**src/rtl/deserializer_pkg.sv**
```systemverilog
// Shared defaults and types for the serial-link deserializer.
package deser_pkg;

  localparam int DATA_W  = 16;
  localparam int MOD_W   = 4;
  localparam int MIN_LEN = 3;

  typedef enum logic {
    IDLE    = 1'b0,
    COLLECT = 1'b1
  } state_t;

  localparam logic [MOD_W-1:0] MOD_FULL = '0;

endpackage

```
**src/rtl/deserializer_if.sv**
```systemverilog
// Serial-in / parallel-out bundle of the deserializer; master drives the serial side.
interface deserializer_if #(
  parameter int DATA_W = deser_pkg::DATA_W,
  parameter int MOD_W  = deser_pkg::MOD_W
) ();

  logic              ser_data_i;
  logic              ser_data_val_i;
  logic [DATA_W-1:0] deser_data_o;
  logic [MOD_W-1:0]  deser_data_mod_o;
  logic              deser_data_val_o;
  logic              busy_o;

  modport master (
    output ser_data_i, ser_data_val_i,
    input  deser_data_o, deser_data_mod_o, deser_data_val_o, busy_o
  );

  modport slave (
    input  ser_data_i, ser_data_val_i,
    output deser_data_o, deser_data_mod_o, deser_data_val_o, busy_o
  );

endinterface

```
**src/rtl/deserializer.sv**
```systemverilog
// MSB-first serial to DATA_W-bit parallel converter with a one-cycle word strobe.
// Optional macro DESER_GAP_FLUSH_EN: an invalid cycle closes (or drops) a partial word.
module deserializer #(
  parameter int DATA_W  = deser_pkg::DATA_W,
  parameter int MOD_W   = deser_pkg::MOD_W,
  parameter int MIN_LEN = deser_pkg::MIN_LEN
) (
  input  logic         clk_i,
  input  logic         arst_n_i,
  deserializer_if.slave bus
);
  import deser_pkg::*;

  localparam logic [MOD_W:0] CNT_LAST = (MOD_W+1)'(DATA_W - 1);
  localparam logic [MOD_W:0] CNT_MIN  = (MOD_W+1)'(MIN_LEN);

  if (MOD_W != $clog2(DATA_W) || MIN_LEN < 1 || MIN_LEN >= DATA_W || DATA_W < 3) begin : g_param_chk
    $error("deserializer: inconsistent DATA_W / MOD_W / MIN_LEN");
  end

  // The newest bit goes straight into the output word, so only DATA_W-1 bits are stored.
  state_t            state;
  logic [DATA_W-2:0] shreg;
  logic [MOD_W:0]    cnt;

`ifdef DESER_GAP_FLUSH_EN
  function automatic logic [DATA_W-1:0] left_align(input logic [DATA_W-2:0] bits,
                                                    input logic [MOD_W:0]    n);
    return {bits, 1'b0} << (DATA_W - 1 - int'(n));
  endfunction
`endif

  always_ff @(posedge clk_i or negedge arst_n_i) begin
    if (!arst_n_i) begin
      state                <= IDLE;
      shreg                <= '0;
      cnt                  <= '0;
      bus.deser_data_o     <= '0;
      bus.deser_data_mod_o <= '0;
      bus.deser_data_val_o <= 1'b0;
      bus.busy_o           <= 1'b0;
    end else begin
      bus.deser_data_val_o <= 1'b0;
      if (bus.ser_data_val_i) begin
        shreg <= {shreg[DATA_W-3:0], bus.ser_data_i};
        if (state == COLLECT && cnt == CNT_LAST) begin
          bus.deser_data_o     <= {shreg, bus.ser_data_i};
          bus.deser_data_mod_o <= MOD_W'(MOD_FULL);
          bus.deser_data_val_o <= 1'b1;
          cnt                  <= '0;
          bus.busy_o           <= 1'b0;
          state                <= IDLE;
        end else begin
          cnt        <= cnt + 1'b1;
          bus.busy_o <= 1'b1;
          state      <= COLLECT;
        end
      end
`ifdef DESER_GAP_FLUSH_EN
      else if (state == COLLECT) begin
        // Words shorter than MIN_LEN are protocol-illegal and are discarded silently.
        if (cnt >= CNT_MIN) begin
          bus.deser_data_o     <= left_align(shreg, cnt);
          bus.deser_data_mod_o <= cnt[MOD_W-1:0];
          bus.deser_data_val_o <= 1'b1;
        end
        cnt        <= '0;
        bus.busy_o <= 1'b0;
        state      <= IDLE;
      end
`endif
    end
  end

endmodule

```
**src/flat_wrapper.sv**
```systemverilog
// flat-port wrapper written by rule: the top's interface ports become plain ports
module deserializer_flat import deser_pkg::*;
#(
  parameter int DATA_W  = deser_pkg::DATA_W,
  parameter int MOD_W   = deser_pkg::MOD_W,
  parameter int MIN_LEN = deser_pkg::MIN_LEN
)
  (clk_i, arst_n_i, bus_ser_data_i, bus_ser_data_val_i, bus_deser_data_o, bus_deser_data_mod_o, bus_deser_data_val_o, bus_busy_o);
  deserializer_if #(.DATA_W(DATA_W), .MOD_W(MOD_W)) bus_i ();
  input  logic clk_i;
  input  logic arst_n_i;
  input wire logic [$bits(bus_i.ser_data_i)-1:0] bus_ser_data_i;
  input wire logic [$bits(bus_i.ser_data_val_i)-1:0] bus_ser_data_val_i;
  output wire logic [$bits(bus_i.deser_data_o)-1:0] bus_deser_data_o;
  output wire logic [$bits(bus_i.deser_data_mod_o)-1:0] bus_deser_data_mod_o;
  output wire logic [$bits(bus_i.deser_data_val_o)-1:0] bus_deser_data_val_o;
  output wire logic [$bits(bus_i.busy_o)-1:0] bus_busy_o;
  assign bus_i.ser_data_i = bus_ser_data_i;
  assign bus_i.ser_data_val_i = bus_ser_data_val_i;
  assign bus_deser_data_o = bus_i.deser_data_o;
  assign bus_deser_data_mod_o = bus_i.deser_data_mod_o;
  assign bus_deser_data_val_o = bus_i.deser_data_val_o;
  assign bus_busy_o = bus_i.busy_o;
  deserializer #(.DATA_W(DATA_W), .MOD_W(MOD_W), .MIN_LEN(MIN_LEN)) u_core (.clk_i(clk_i), .arst_n_i(arst_n_i), .bus(bus_i));
endmodule
```
**config.mk**
```make
export PLATFORM = ihp-sg13g2
export DESIGN_NAME = deserializer_flat
export DESIGN_NICKNAME = d
export VERILOG_FILES = /design/src/rtl/deserializer_pkg.sv /design/src/rtl/deserializer_if.sv /design/src/rtl/deserializer.sv /design/src/flat_wrapper.sv
export SDC_FILE = /design/constraint.sdc
export NUM_CORES = 1
export LEC_CHECK = 0
export ABC_AREA = 1
export ABC_CLOCK_PERIOD_IN_PS = 800
export BUFFER_PORTS_ARGS = -buffer_cell sg13g2_buf_2
export CAP_MARGIN = 40
export CELL_PAD_IN_SITES_DETAIL_PLACEMENT = 1
export CELL_PAD_IN_SITES_GLOBAL_PLACEMENT = 2
export CORE_MARGIN = 20
export CORE_UTILIZATION = 34
export DETAILED_ROUTE_END_ITERATION = 10
export PLACE_DENSITY_LB_ADDON = 0.1
export SLEW_MARGIN = 10
export SYNTH_ARGS = -nofsm -noshare
export SYNTH_HDL_FRONTEND = slang
export SYNTH_SLANG_ARGS = --single-unit
export TNS_END_PERCENT = 5
```
**constraint.sdc**
```tcl
create_clock -name clk_i -period 0.8 [get_ports clk_i]
set_clock_uncertainty 0.05 [all_clocks]
set_input_delay 0.12 -clock clk_i [delete_from_list [all_inputs] [get_ports clk_i]]
set_output_delay 0.12 -clock clk_i [all_outputs]
set_load 0.01 [all_outputs]
```
==> impl_metrics.csv, run 1 <==
group,metric,value,unit
synthesis,syn_inst,158,
clock_tree,clk_path_buf_depth,2,
grt,grt_max_degree,9,
routing,wl_metal4,10,um
setup_path,required,0.86,ns
synthesis,synth_top_area_cell,"dfrbpq_1",
power,total_power,6.16,mW
sta,setup_slack,-0.103,ns
clock_tree,postCtsHoldBufs,0,
setup_path,crit_path_start,"u_core.cnt[0]$_DFFE_PN0P_",
routing,first_pass_iters,3,
clock_tree,numCtsBuffers,9,
placement,dpl.hpwl,4060,um
floorplan,ioPinCount,26,
layout,finalInstanceArea,3660,sq um
sta,slew_headroom,93.5,%
layout,final_cells,223,
routing,finalWirelength,5420,um
grt,grt_pass1_vias,1351,
routing,wl_per_cell,24.3,um
setup_path,worst_setup_path_end_kind,"flip-flop",
routing,metal3_length,2480,um
floorplan,core-area,8450,sq um
setup_path,cp_slowest_cell,"dfrbpq_2",
setup_path,worstReg2RegStart,"u_core.cnt[0]$_DFFE_PN0P_",
sta,max_freq,1110,MHz
grt,antenna_found_initial,0,
worst_hold_path,hold_class,"in2reg",
routing,avgViaCountPerCell,5.46,
clock_tree,clk_pin_slew_worst_paths,0.04,ns
routing,ant_nets,0,
clock_tree,cts_tree,"done",
sta,tightestPinTransition,0.163,ns
setup_path,rrSetupSlack,-0.10,ns
power,ir_drop,0.0179,V
sta,finalSetupViolCount,19,
layout,nets,222,
placement,dp_cells,205,
outcome,status,"finished, violations left",
outcome,violations,"setup timing",
setup_path,worst-path-buf-inv,2,
synthesis,ys_warn_count,1,
setup_path,timing.rr.end,"u_core.bus.deser_data_o[9]$_DFFE_PN0P_",
synthesis,yosysSeqAreaShare,62.3,%
floorplan,num_rows,24,
layout,final_common_cell,"dfrbpq_1",
synthesis,synth-seq-cells,38,
layout,n_antenna_cell,0,
synthesis,syn-cell-area,2990,sq um
clock_tree,htree_levels,3,
routing,drc_errors,0,
floorplan,nWellTaps,0,
setup_path,crit_family,"simple AND/OR/NAND/NOR gates",
floorplan,die_width,134,um
routing,dr.first_iter.drc_count,58,
layout,drive_above_1_share,34.1,%
floorplan,initial_core_util,35.4,%
power,powerDensity,1680,nW/um^2
clock_tree,clockRootBuffer,"buf_4",
setup_path,path_depth,7,
placement,dpl-instance-area,3410,sq um
layout,area_growth,22.4,%
setup_path,start_kind,"flip-flop",
setup_path,cp.arrival,0.96,ns
routing,vias,1217,
clock_tree,insertion_delay,0.22,ns
setup_path,cpPeakStageDelay,0.20,ns
sta,fin_crit,0.903,ns
setup_path,crit_path_end,"u_core.bus.deser_data_o[9]$_DFFE_PN0P_",
sta,drv_fanout,0,
floorplan,dieArea,17900,sq um
grt,grt_use_total,4.45,%
sta,min_period_over_period,113,%
sta,tns,-1.60,ns
synthesis,avgSynthCellArea,18.9,sq um
layout,layout_common_cells,"dfrbpq_1 (36), buf_1 (28), buf_2 (28)",
synthesis,netlist.area_leader.share,62.3,%
setup_path,path_cells,"nand2_2 -> nor2b_2 -> nand3_1 -> buf_4 -> buf_8 -> nand2_2 -> nand2_2",
synthesis,yosys.cell_types.count,21,
placement,gp_congestion,0.503,
synthesis,synth_top_cells_by_area,"dfrbpq_1 (62%), nand2_2 (7.7%), nand4_1 (5.8%), nand2_1 (4.9%), a21oi_1 (3.0%)",
setup_path,r2r_cells,7,
setup_path,cpMostUsedCell,"nand2_2",
job,maxCapViolCount,0,
setup_path,path_max_fanout,8,
clock_tree,cts_sinks,38,
placement,port_buffers,21,
routing,wl_metal2,2930,um
setup_path,crit_type,"reg2reg",
sta,slew_violations,0,
grt,grt_pass1_wl,8450,um
sta,final_hold_viol_count,0,
floorplan,fp.dieH,134,um
grt,gr-total-overflow,0,
sta,grt_setup_unrepaired,"true",
sta,hold_ws,0.0287,ns
power,leakage,300,nW
[metrics by stage]
stage                     setup slack (ns)  util (%)
after floorplan                    -0.0911         -
after global placement             -0.0843      40.4
after detailed placement            -0.112      40.4
after CTS                          -0.0950      42.8
after global routing                -0.168      43.3
final                               -0.103      43.3
[logic make-up (layout without fill, tap and decap cells)]
family | count (synthesis) | count (layout) | synth area share, %
flops | 38 | 38 | 62.3
simple gates | 73 | 73 | 22.8
mux | 1 | 1 | 0.607
other cells | 1 | 4 | 0.243
compound gates | 17 | 17 | 5.16
xor+xnor | 3 | 3 | 1.46
buf+inv | 25 | 87 | 7.47
[cell type report]
| class | instances | area, sq um |
|---|---|---|
| multi-input combinational | 94 | 907 |
| timing repair buffer | 60 | 615 |
| inverter | 11 | 63.5 |
| clock buffer | 14 | 167 |
| clock inverter | 2 | 10.9 |
| fill | 581 | 4790 |
| sequential | 38 | 1870 |
| tie | 4 | 29.0 |
[per-layer routing]
metal	track usage (%)	part of all wire [%]	up-vias
Metal5	0	0	-
Metal4	0	0.18	0
Metal3	7.33	46	2
Metal2	10.9	54	548
Metal1	-	-	667
[sequential cells by signal, summed over array words and instances (netlist names)]
signal / count
u_core.cnt: 5
u_core.state: 1
u_core.bus.deser_data_o: 16
u_core.shreg: 15
u_core.bus.deser_data_val_o: 1
[tightest hold or removal path: stages]
cell     delay [ns]
buf_2          0.06
nand2_1        0.04
o21ai_1        0.04
[synthesized netlist by cell type]
master and number:
a21oi_1 10, buf_1 7, buf_2 3, buf_4 1, buf_8 3, dfrbpq_1 38, inv_1 11, mux2_1 1
nand2_1 20, nand2_2 21, nand2b_1 1, nand3_1 2, nand4_1 16, nor2_1 10, nor2_2 1, nor2b_2 1
nor3_1 1, o21ai_1 7, tielo 1, xnor2_1 2, xor2_1 1
[where the power goes]
part | switching (mW) | internal (mW) | total, mW
Combinational | 0.803 | 0.797 | 1.60
Sequential | 0.226 | 3.40 | 3.62
Clock | 0.447 | 0.490 | 0.937
Total | 1.48 | 4.68 | 6.16
[worst min-delay path by stage]
stage	start	to	slack, ns	cells past startpoint
after global routing	bus_ser_data_i	u_core.shreg[0]$_DFFE_PN0P_	0.02	3
after global placement	u_core.bus.deser_data_o[5]$_DFFE_PN0P_	u_core.bus.deser_data_o[5]$_DFFE_PN0P_	0.23	2
final	bus_ser_data_i	u_core.shreg[0]$_DFFE_PN0P_	0.03	3
after floorplan	arst_n_i	u_core.bus.deser_data_o[0]$_DFFE_PN0P_	0.17	0
after CTS	bus_ser_data_i	u_core.shreg[0]$_DFFE_PN0P_	0.02	3
after detailed placement	u_core.bus.deser_data_o[4]$_DFFE_PN0P_	u_core.bus.deser_data_o[4]$_DFFE_PN0P_	0.23	2
[repair_timing]
| action | CTS | global route |
|---|---|---|
| gates resized for setup | 3 | 6 |
| pin swaps | 10 | 5 |
| setup endpoints to repair | 20 | 21 |
| setup buffers | 1 | 1 |
Power figures use the tool's default switching activity.
==> run 2: changes to the inputs <==
- CAP_MARGIN: 40 -> 0
- CTS_BUF_LIST: not set -> sg13g2_buf_16
==> run 2 against run 1 <==
  * Final cell count up 0.45%
  * Hold slack improved by 0.067 ns
  * Maximum frequency up 1.2%
  * Non-clock buffer count is 1 higher
  * Critical path depth unchanged
  * Clock power rose by 150%
  * Flip-flop and latch count unchanged
  * The run still ends with setup timing unresolved
  * Sequential power hardly changed
  * Power is 23% higher
  * Sequential share of layout area decreased by 3.7 points
  * Register-to-register slack is essentially flat
==> impl_metrics.csv, run 2 (synthesis results as in run 1) <==
group,metric,value,unit
outcome,status,"finished, violations left",
outcome,violations,"setup timing",
setup_path,start_kind,"flip-flop",
layout,reg_top3,"u_core.bus.deser_data_o: 16 flops, u_core.shreg: 15 flops, u_core.cnt: 5 flops",
grt,grt_max_degree,9,
setup_path,r2r_cells,7,
power,internal_power,5.90,mW
sta,setup_slack,-0.0921,ns
routing,metal3_length,2540,um
clock_tree,insertion_delay,0.16,ns
layout,drive_above_1_share,33.9,%
sta,max_freq,1120,MHz
setup_path,timing.rr.end,"u_core.bus.deser_data_o[9]$_DFFE_PN0P_",
routing,wl_per_cell,23.9,um
placement,dpl-instance-area,3410,sq um
setup_path,path_max_fanout,8,
layout,regMostFlops,"u_core.bus.deser_data_o",
layout,finalInstanceArea,3950,sq um
grt,grt_pass1_wl,8440,um
clock_tree,clockRootBuffer,"buf_16",
power,leakage,293,nW
power,sw_frac_of_total,22.0,%
routing,vias,1241,
routing,drc_errors,0,
sta,grt_setup_unrepaired,"true",
routing,wl_metal2,2790,um
routing,avgViaCountPerCell,5.54,
sta,drv_fanout,0,
clock_tree,cts_sinks,38,
sta,tightestPinTransition,0.164,ns
floorplan,die_width,134,um
worst_hold_path,hold_class,"in2reg",
floorplan,nWellTaps,0,
grt,grt_pass1_vias,1345,
clock_tree,postCtsHoldBufs,0,
layout,largest_register_ffs,16,
power,powerDensity,1920,nW/um^2
power,power_frac_seq,48.0,%
power,power_switching,1.67,mW
setup_path,path_cells,"nand2_2 -> nor2b_2 -> nand3_1 -> buf_4 -> buf_8 -> nand2_2 -> nand2_2",
setup_path,crit_type,"reg2reg",
layout,nets,223,
floorplan,dieArea,17900,sq um
clock_tree,clk_pin_slew_worst_paths,0.02,ns
placement,port_buffers,21,
clock_tree,cts_tree,"done",
power,pwr-share-clk,30.4,%
grt,gr-total-overflow,0,
power,pwr-share-comb,21.6,%
layout,final_common_cell,"dfrbpq_1",
worst_hold_path,holdPathStages,3,
sta,slew_violations,0,
placement,dpl.hpwl,4060,um
floorplan,core-area,8450,sq um
clock_tree,htree_levels,3,
floorplan,num_rows,24,
setup_path,cpMostUsedCell,"nand2_2",
routing,first_pass_iters,4,
worst_hold_path,hp-start,"bus_ser_data_i",
floorplan,initial_core_util,35.4,%
sta,final_hold_viol_count,0,
routing,wl_metal4,9,um
setup_path,required,0.79,ns
power,ir_drop,0.0126,V
clock_tree,numCtsBuffers,9,
floorplan,ioPinCount,26,
setup_path,worst_setup_path_end_kind,"flip-flop",
setup_path,cpPeakStageDelay,0.19,ns
layout,layout_common_cells,"dfrbpq_1 (36), buf_2 (27), buf_1 (24)",
placement,gp_congestion,0.503,
layout,n_antenna_cell,0,
sta,min_period_over_period,112,%
setup_path,cp_slowest_cell,"dfrbpq_2",
grt,grt_use_total,4.45,%
setup_path,cp.arrival,0.88,ns
job,maxCapViolCount,0,
sta,slew_headroom,93.4,%
sta,fin_crit,0.892,ns
setup_path,rrSetupSlack,-0.09,ns
routing,dr.first_iter.drc_count,61,
worst_hold_path,min_to,"u_core.shreg[0]$_DFFE_PN0P_",
power,total_power,7.57,mW
layout,finish.utilization,46.7,%
setup_path,worstReg2RegStart,"u_core.cnt[0]$_DFFE_PN0P_",
grt,antenna_found_initial,0,
routing,finalWirelength,5340,um
clock_tree,clk_path_buf_depth,2,
layout,area_growth,32.1,%
sta,finalSetupViolCount,19,
routing,ant_nets,0,
floorplan,fp.dieH,134,um
[run 2: changes by cell type in the layout (fill, tap and decap cells not counted), sizes merged]
cell and change:
buf -4, inv +5
[run 2: worst max-delay path, delay by kind of cell (launching register included)]
family                 cells  cell delay [ns]
DFF                        1             0.19
and+or+nand+nor            5             0.35
buffers and inverters      2             0.19
[run 2: power groups by stage]
stage / clock [mW] / combinational, mW / sequential (mW)
after detailed placement: 0 / 1.55 / 3.65
final: 2.30 / 1.64 / 3.63
after global placement: 0 / 1.49 / 3.64
after global routing: 2.41 / 1.83 / 3.69
after floorplan: 0 / 0.715 / 3.71
after CTS: 2.34 / 1.60 / 3.64
[run 2: what timing repair did]
item / in CTS / in global routing
setup buffers: 1 / 2
resized for setup: 3 / 7
pin swaps: 8 / 5
setup endpoints to repair: 20 / 21
[run 2: worst max path at each step]
stage	end	start	slack, ns
after floorplan	u_core.bus.deser_data_o[0]$_DFFE_PN0P_	u_core.cnt[0]$_DFFE_PN0P_	-0.09
after global placement	u_core.bus.deser_data_o[13]$_DFFE_PN0P_	bus_ser_data_val_i	-0.08
after detailed placement	u_core.cnt[4]$_DFFE_PN0P_	bus_ser_data_val_i	-0.11
after CTS	u_core.state$_DFFE_PN0P_	u_core.state$_DFFE_PN0P_	-0.08
after global routing	u_core.bus.deser_data_o[6]$_DFFE_PN0P_	u_core.cnt[0]$_DFFE_PN0P_	-0.16
final	u_core.bus.deser_data_o[9]$_DFFE_PN0P_	u_core.cnt[0]$_DFFE_PN0P_	-0.09
[run 2: layout make-up]
class	instances	area (sq um)
sequential	38	1870
fill	554	4500
multi-input combinational	94	907
inverter	11	63.5
clock buffer	9	408
clock inverter	7	38.1
timing repair buffer	61	637
tie	4	29.0
[run 2: metrics by stage]
step                      std cells  hold WS (ns)  setup slack (ns)  setup TNS, ns
after floorplan                 161         0.167           -0.0911          -1.02
after global placement          205         0.225           -0.0843          -1.16
after detailed placement        205         0.229            -0.112          -1.68
after CTS                       222        0.0845           -0.0793          -1.35
after global routing            224        0.0991            -0.160          -2.66
final                           224        0.0962           -0.0921          -1.40
[run 2: routing by layer]
layer / global-route usage, % / share of wire (%) / vias up
Metal4: 0 / 0.17 / 0
Metal3: 7.41 / 48 / 2
Metal1: - / - / 670
Metal5: 0 / 0 / -
Metal2: 10.8 / 52 / 569
==> run 3: changes to the inputs <==
- GPL_TIMING_DRIVEN: not set -> 0
==> run 3 against run 2 <==
  * The flow still finishes with violations (setup timing)
  * Utilization down 0.32 points
  * Wire length up 6.1%
  * Global-route usage up 0.39 points
  * Critical path depth up 2
  * First-iteration DRC count up 3.3%
  * Via count down 2.0%
  * Critical endpoint is now u_core.bus.deser_data_o[13]$_DFFE_PN0P_
  * Largest cell class unchanged
  * Largest power group unchanged
==> impl_metrics.csv, run 3 (synthesis results as in run 1) <==
group,metric,value,unit
worst_hold_path,holdPathStages,3,
job,maxCapViolCount,0,
floorplan,initial_core_util,35.4,%
setup_path,cp_slowest_cell,"dfrbpq_2",
floorplan,fp.dieH,134,um
layout,final_common_cell,"dfrbpq_1",
grt,grt_pass1_vias,1399,
routing,finalWirelength,5670,um
clock_tree,clk_pin_slew_worst_paths,0.02,ns
clock_tree,htree_levels,3,
setup_path,worst_setup_path_end_kind,"flip-flop",
sta,hold_ws,0.0950,ns
power,powerDensity,1930,nW/um^2
routing,vias,1216,
sta,slew_headroom,90.5,%
routing,ant_nets,0,
routing,wl_per_cell,26.2,um
setup_path,start_kind,"flip-flop",
sta,drv_fanout,0,
layout,n_antenna_cell,0,
floorplan,nWellTaps,0,
setup_path,path_max_fanout,8,
floorplan,die_width,134,um
floorplan,dieArea,17900,sq um
layout,reg_top3,"u_core.bus.deser_data_o: 16 flops, u_core.shreg: 15 flops, u_core.cnt: 5 flops",
floorplan,num_rows,24,
setup_path,crit_path_start,"u_core.cnt[0]$_DFFE_PN0P_",
grt,gr-total-overflow,0,
grt,grt_max_degree,9,
sta,tightestPinTransition,0.237,ns
grt,grt_use_total,4.84,%
setup_path,timing.rr.end,"u_core.bus.deser_data_o[13]$_DFFE_PN0P_",
setup_path,crit_type,"reg2reg",
setup_path,required,0.79,ns
clock_tree,postCtsHoldBufs,0,
clock_tree,insertion_delay,0.16,ns
sta,setup_slack,-0.201,ns
floorplan,ioPinCount,26,
routing,avgViaCountPerCell,5.63,
setup_path,worstReg2RegStart,"u_core.cnt[0]$_DFFE_PN0P_",
setup_path,path_cells,"nand2_2 -> nor2b_2 -> buf_8 -> nand3_1 -> buf_4 -> buf_16 -> buf_16 -> nand2_2 -> nand2_2",
grt,grt_pass1_wl,9060,um
worst_hold_path,hold_class,"in2reg",
outcome,status,"finished, violations left",
power,total_power,7.57,mW
grt,antenna_found_initial,0,
layout,nets,215,
routing,metal3_length,2640,um
layout,largest_register_ffs,16,
routing,wl_metal2,3030,um
placement,dpl.hpwl,4190,um
clock_tree,clockRootBuffer,"buf_16",
routing,wl_metal4,5,um
layout,area_growth,31.2,%
setup_path,crit_path_end,"u_core.bus.deser_data_o[13]$_DFFE_PN0P_",
placement,gp_congestion,0.502,
routing,first_pass_iters,2,
clock_tree,numCtsBuffers,9,
outcome,violations,"setup timing",
sta,max_freq,999,MHz
routing,drc_errors,0,
sta,fin_crit,1.00,ns
power,ir_drop,0.00846,V
routing,dr.first_iter.drc_count,63,
sta,grt_setup_unrepaired,"true",
sta,min_period_over_period,125,%
setup_path,cp.arrival,1.00,ns
layout,drive_above_1_share,33.8,%
layout,layout_common_cells,"dfrbpq_1 (35), buf_2 (24), nand2_2 (22)",
setup_path,rrSetupSlack,-0.20,ns
clock_tree,cts_sinks,38,
sta,finalSetupViolCount,17,
sta,final_hold_viol_count,0,
clock_tree,cts_tree,"done",
setup_path,r2r_cells,9,
setup_path,cpMostUsedCell,"nand2_2",
clock_tree,clk_path_buf_depth,2,
layout,regMostFlops,"u_core.bus.deser_data_o",
sta,slew_violations,0,
floorplan,core-area,8450,sq um
power,leakage,298,nW
layout,finish.utilization,46.4,%
placement,port_buffers,20,
setup_path,cpPeakStageDelay,0.18,ns
[run 3: changes by cell type in the layout (fill, tap and decap cells not counted), moves of 2 or more]
cell	delta
buf_1	-4
buf_8	-3
buf_2	-3
buf_16	+2
[run 3: worst max-delay path: cells and delay by family (launching register included)]
family | cells | cell delay (ns)
and+or+nand+nor | 5 | 0.29
DFF | 1 | 0.18
buffers and inverters | 4 | 0.36
[run 3: area by class of cell]
| class | instances | area, sq um |
|---|---|---|
| Buffer | 13 | 176 |
| Clock buffer | 9 | 408 |
| Clock inverter | 7 | 38.1 |
| Fill cell | 554 | 4530 |
| Inverter | 11 | 67.1 |
| Multi-Input combinational cell | 94 | 911 |
| Sequential cell | 38 | 1870 |
| Tie cell | 4 | 29.0 |
| Timing Repair Buffer | 40 | 425 |
[run 3: repair_timing]
action,CTS,global route
gates resized for setup,19,5
gates cloned,0,0
setup buffers,4,1
endpoints found under the setup margin,19,21
pin swaps,7,2
[run 3: worst min-delay path by stage]
stage	from	endpoint	slack (ns)
floorplan	arst_n_i	u_core.bus.deser_data_o[0]$_DFFE_PN0P_	0.17
global placement	u_core.bus.deser_data_o[15]$_DFFE_PN0P_	u_core.bus.deser_data_o[15]$_DFFE_PN0P_	0.22
detailed placement	u_core.cnt[3]$_DFFE_PN0P_	u_core.cnt[3]$_DFFE_PN0P_	0.23
CTS	bus_ser_data_i	u_core.shreg[0]$_DFFE_PN0P_	0.09
global route	bus_ser_data_i	u_core.shreg[0]$_DFFE_PN0P_	0.08
finish	bus_ser_data_i	u_core.shreg[0]$_DFFE_PN0P_	0.1
[run 3: routing by layer]
layer | global-route usage [%] | vias up | part of all wire [%]
Metal1 | - | 651 | -
Metal2 | 11.9 | 563 | 53
Metal3 | 7.93 | 2 | 47
Metal4 | 0 | 0 | 0.088
Metal5 | 0 | - | 0
[run 3: stage by stage]
| stage | setup slack, ns | instances | TNS (ns) | instance area, sq um |
|---|---|---|---|---|
| floorplan | -0.0911 | 161 | -1.02 | 3040 |
| global placement | -0.177 | 181 | -5.45 | 3220 |
| detailed placement | -0.605 | 196 | -8.99 | 3330 |
| CTS | -0.224 | 215 | -3.41 | 3880 |
| global route | -0.239 | 216 | -3.71 | 3920 |
| finish | -0.201 | 216 | -2.88 | 3920 |
[run 3: where the power goes]
| group | switching (mW) | internal (mW) | total (mW) |
|---|---|---|---|
| Clock | 0.653 | 1.66 | 2.31 |
| Combinational | 0.804 | 0.802 | 1.61 |
| Sequential | 0.242 | 3.42 | 3.66 |
| Total | 1.70 | 5.88 | 7.57 |
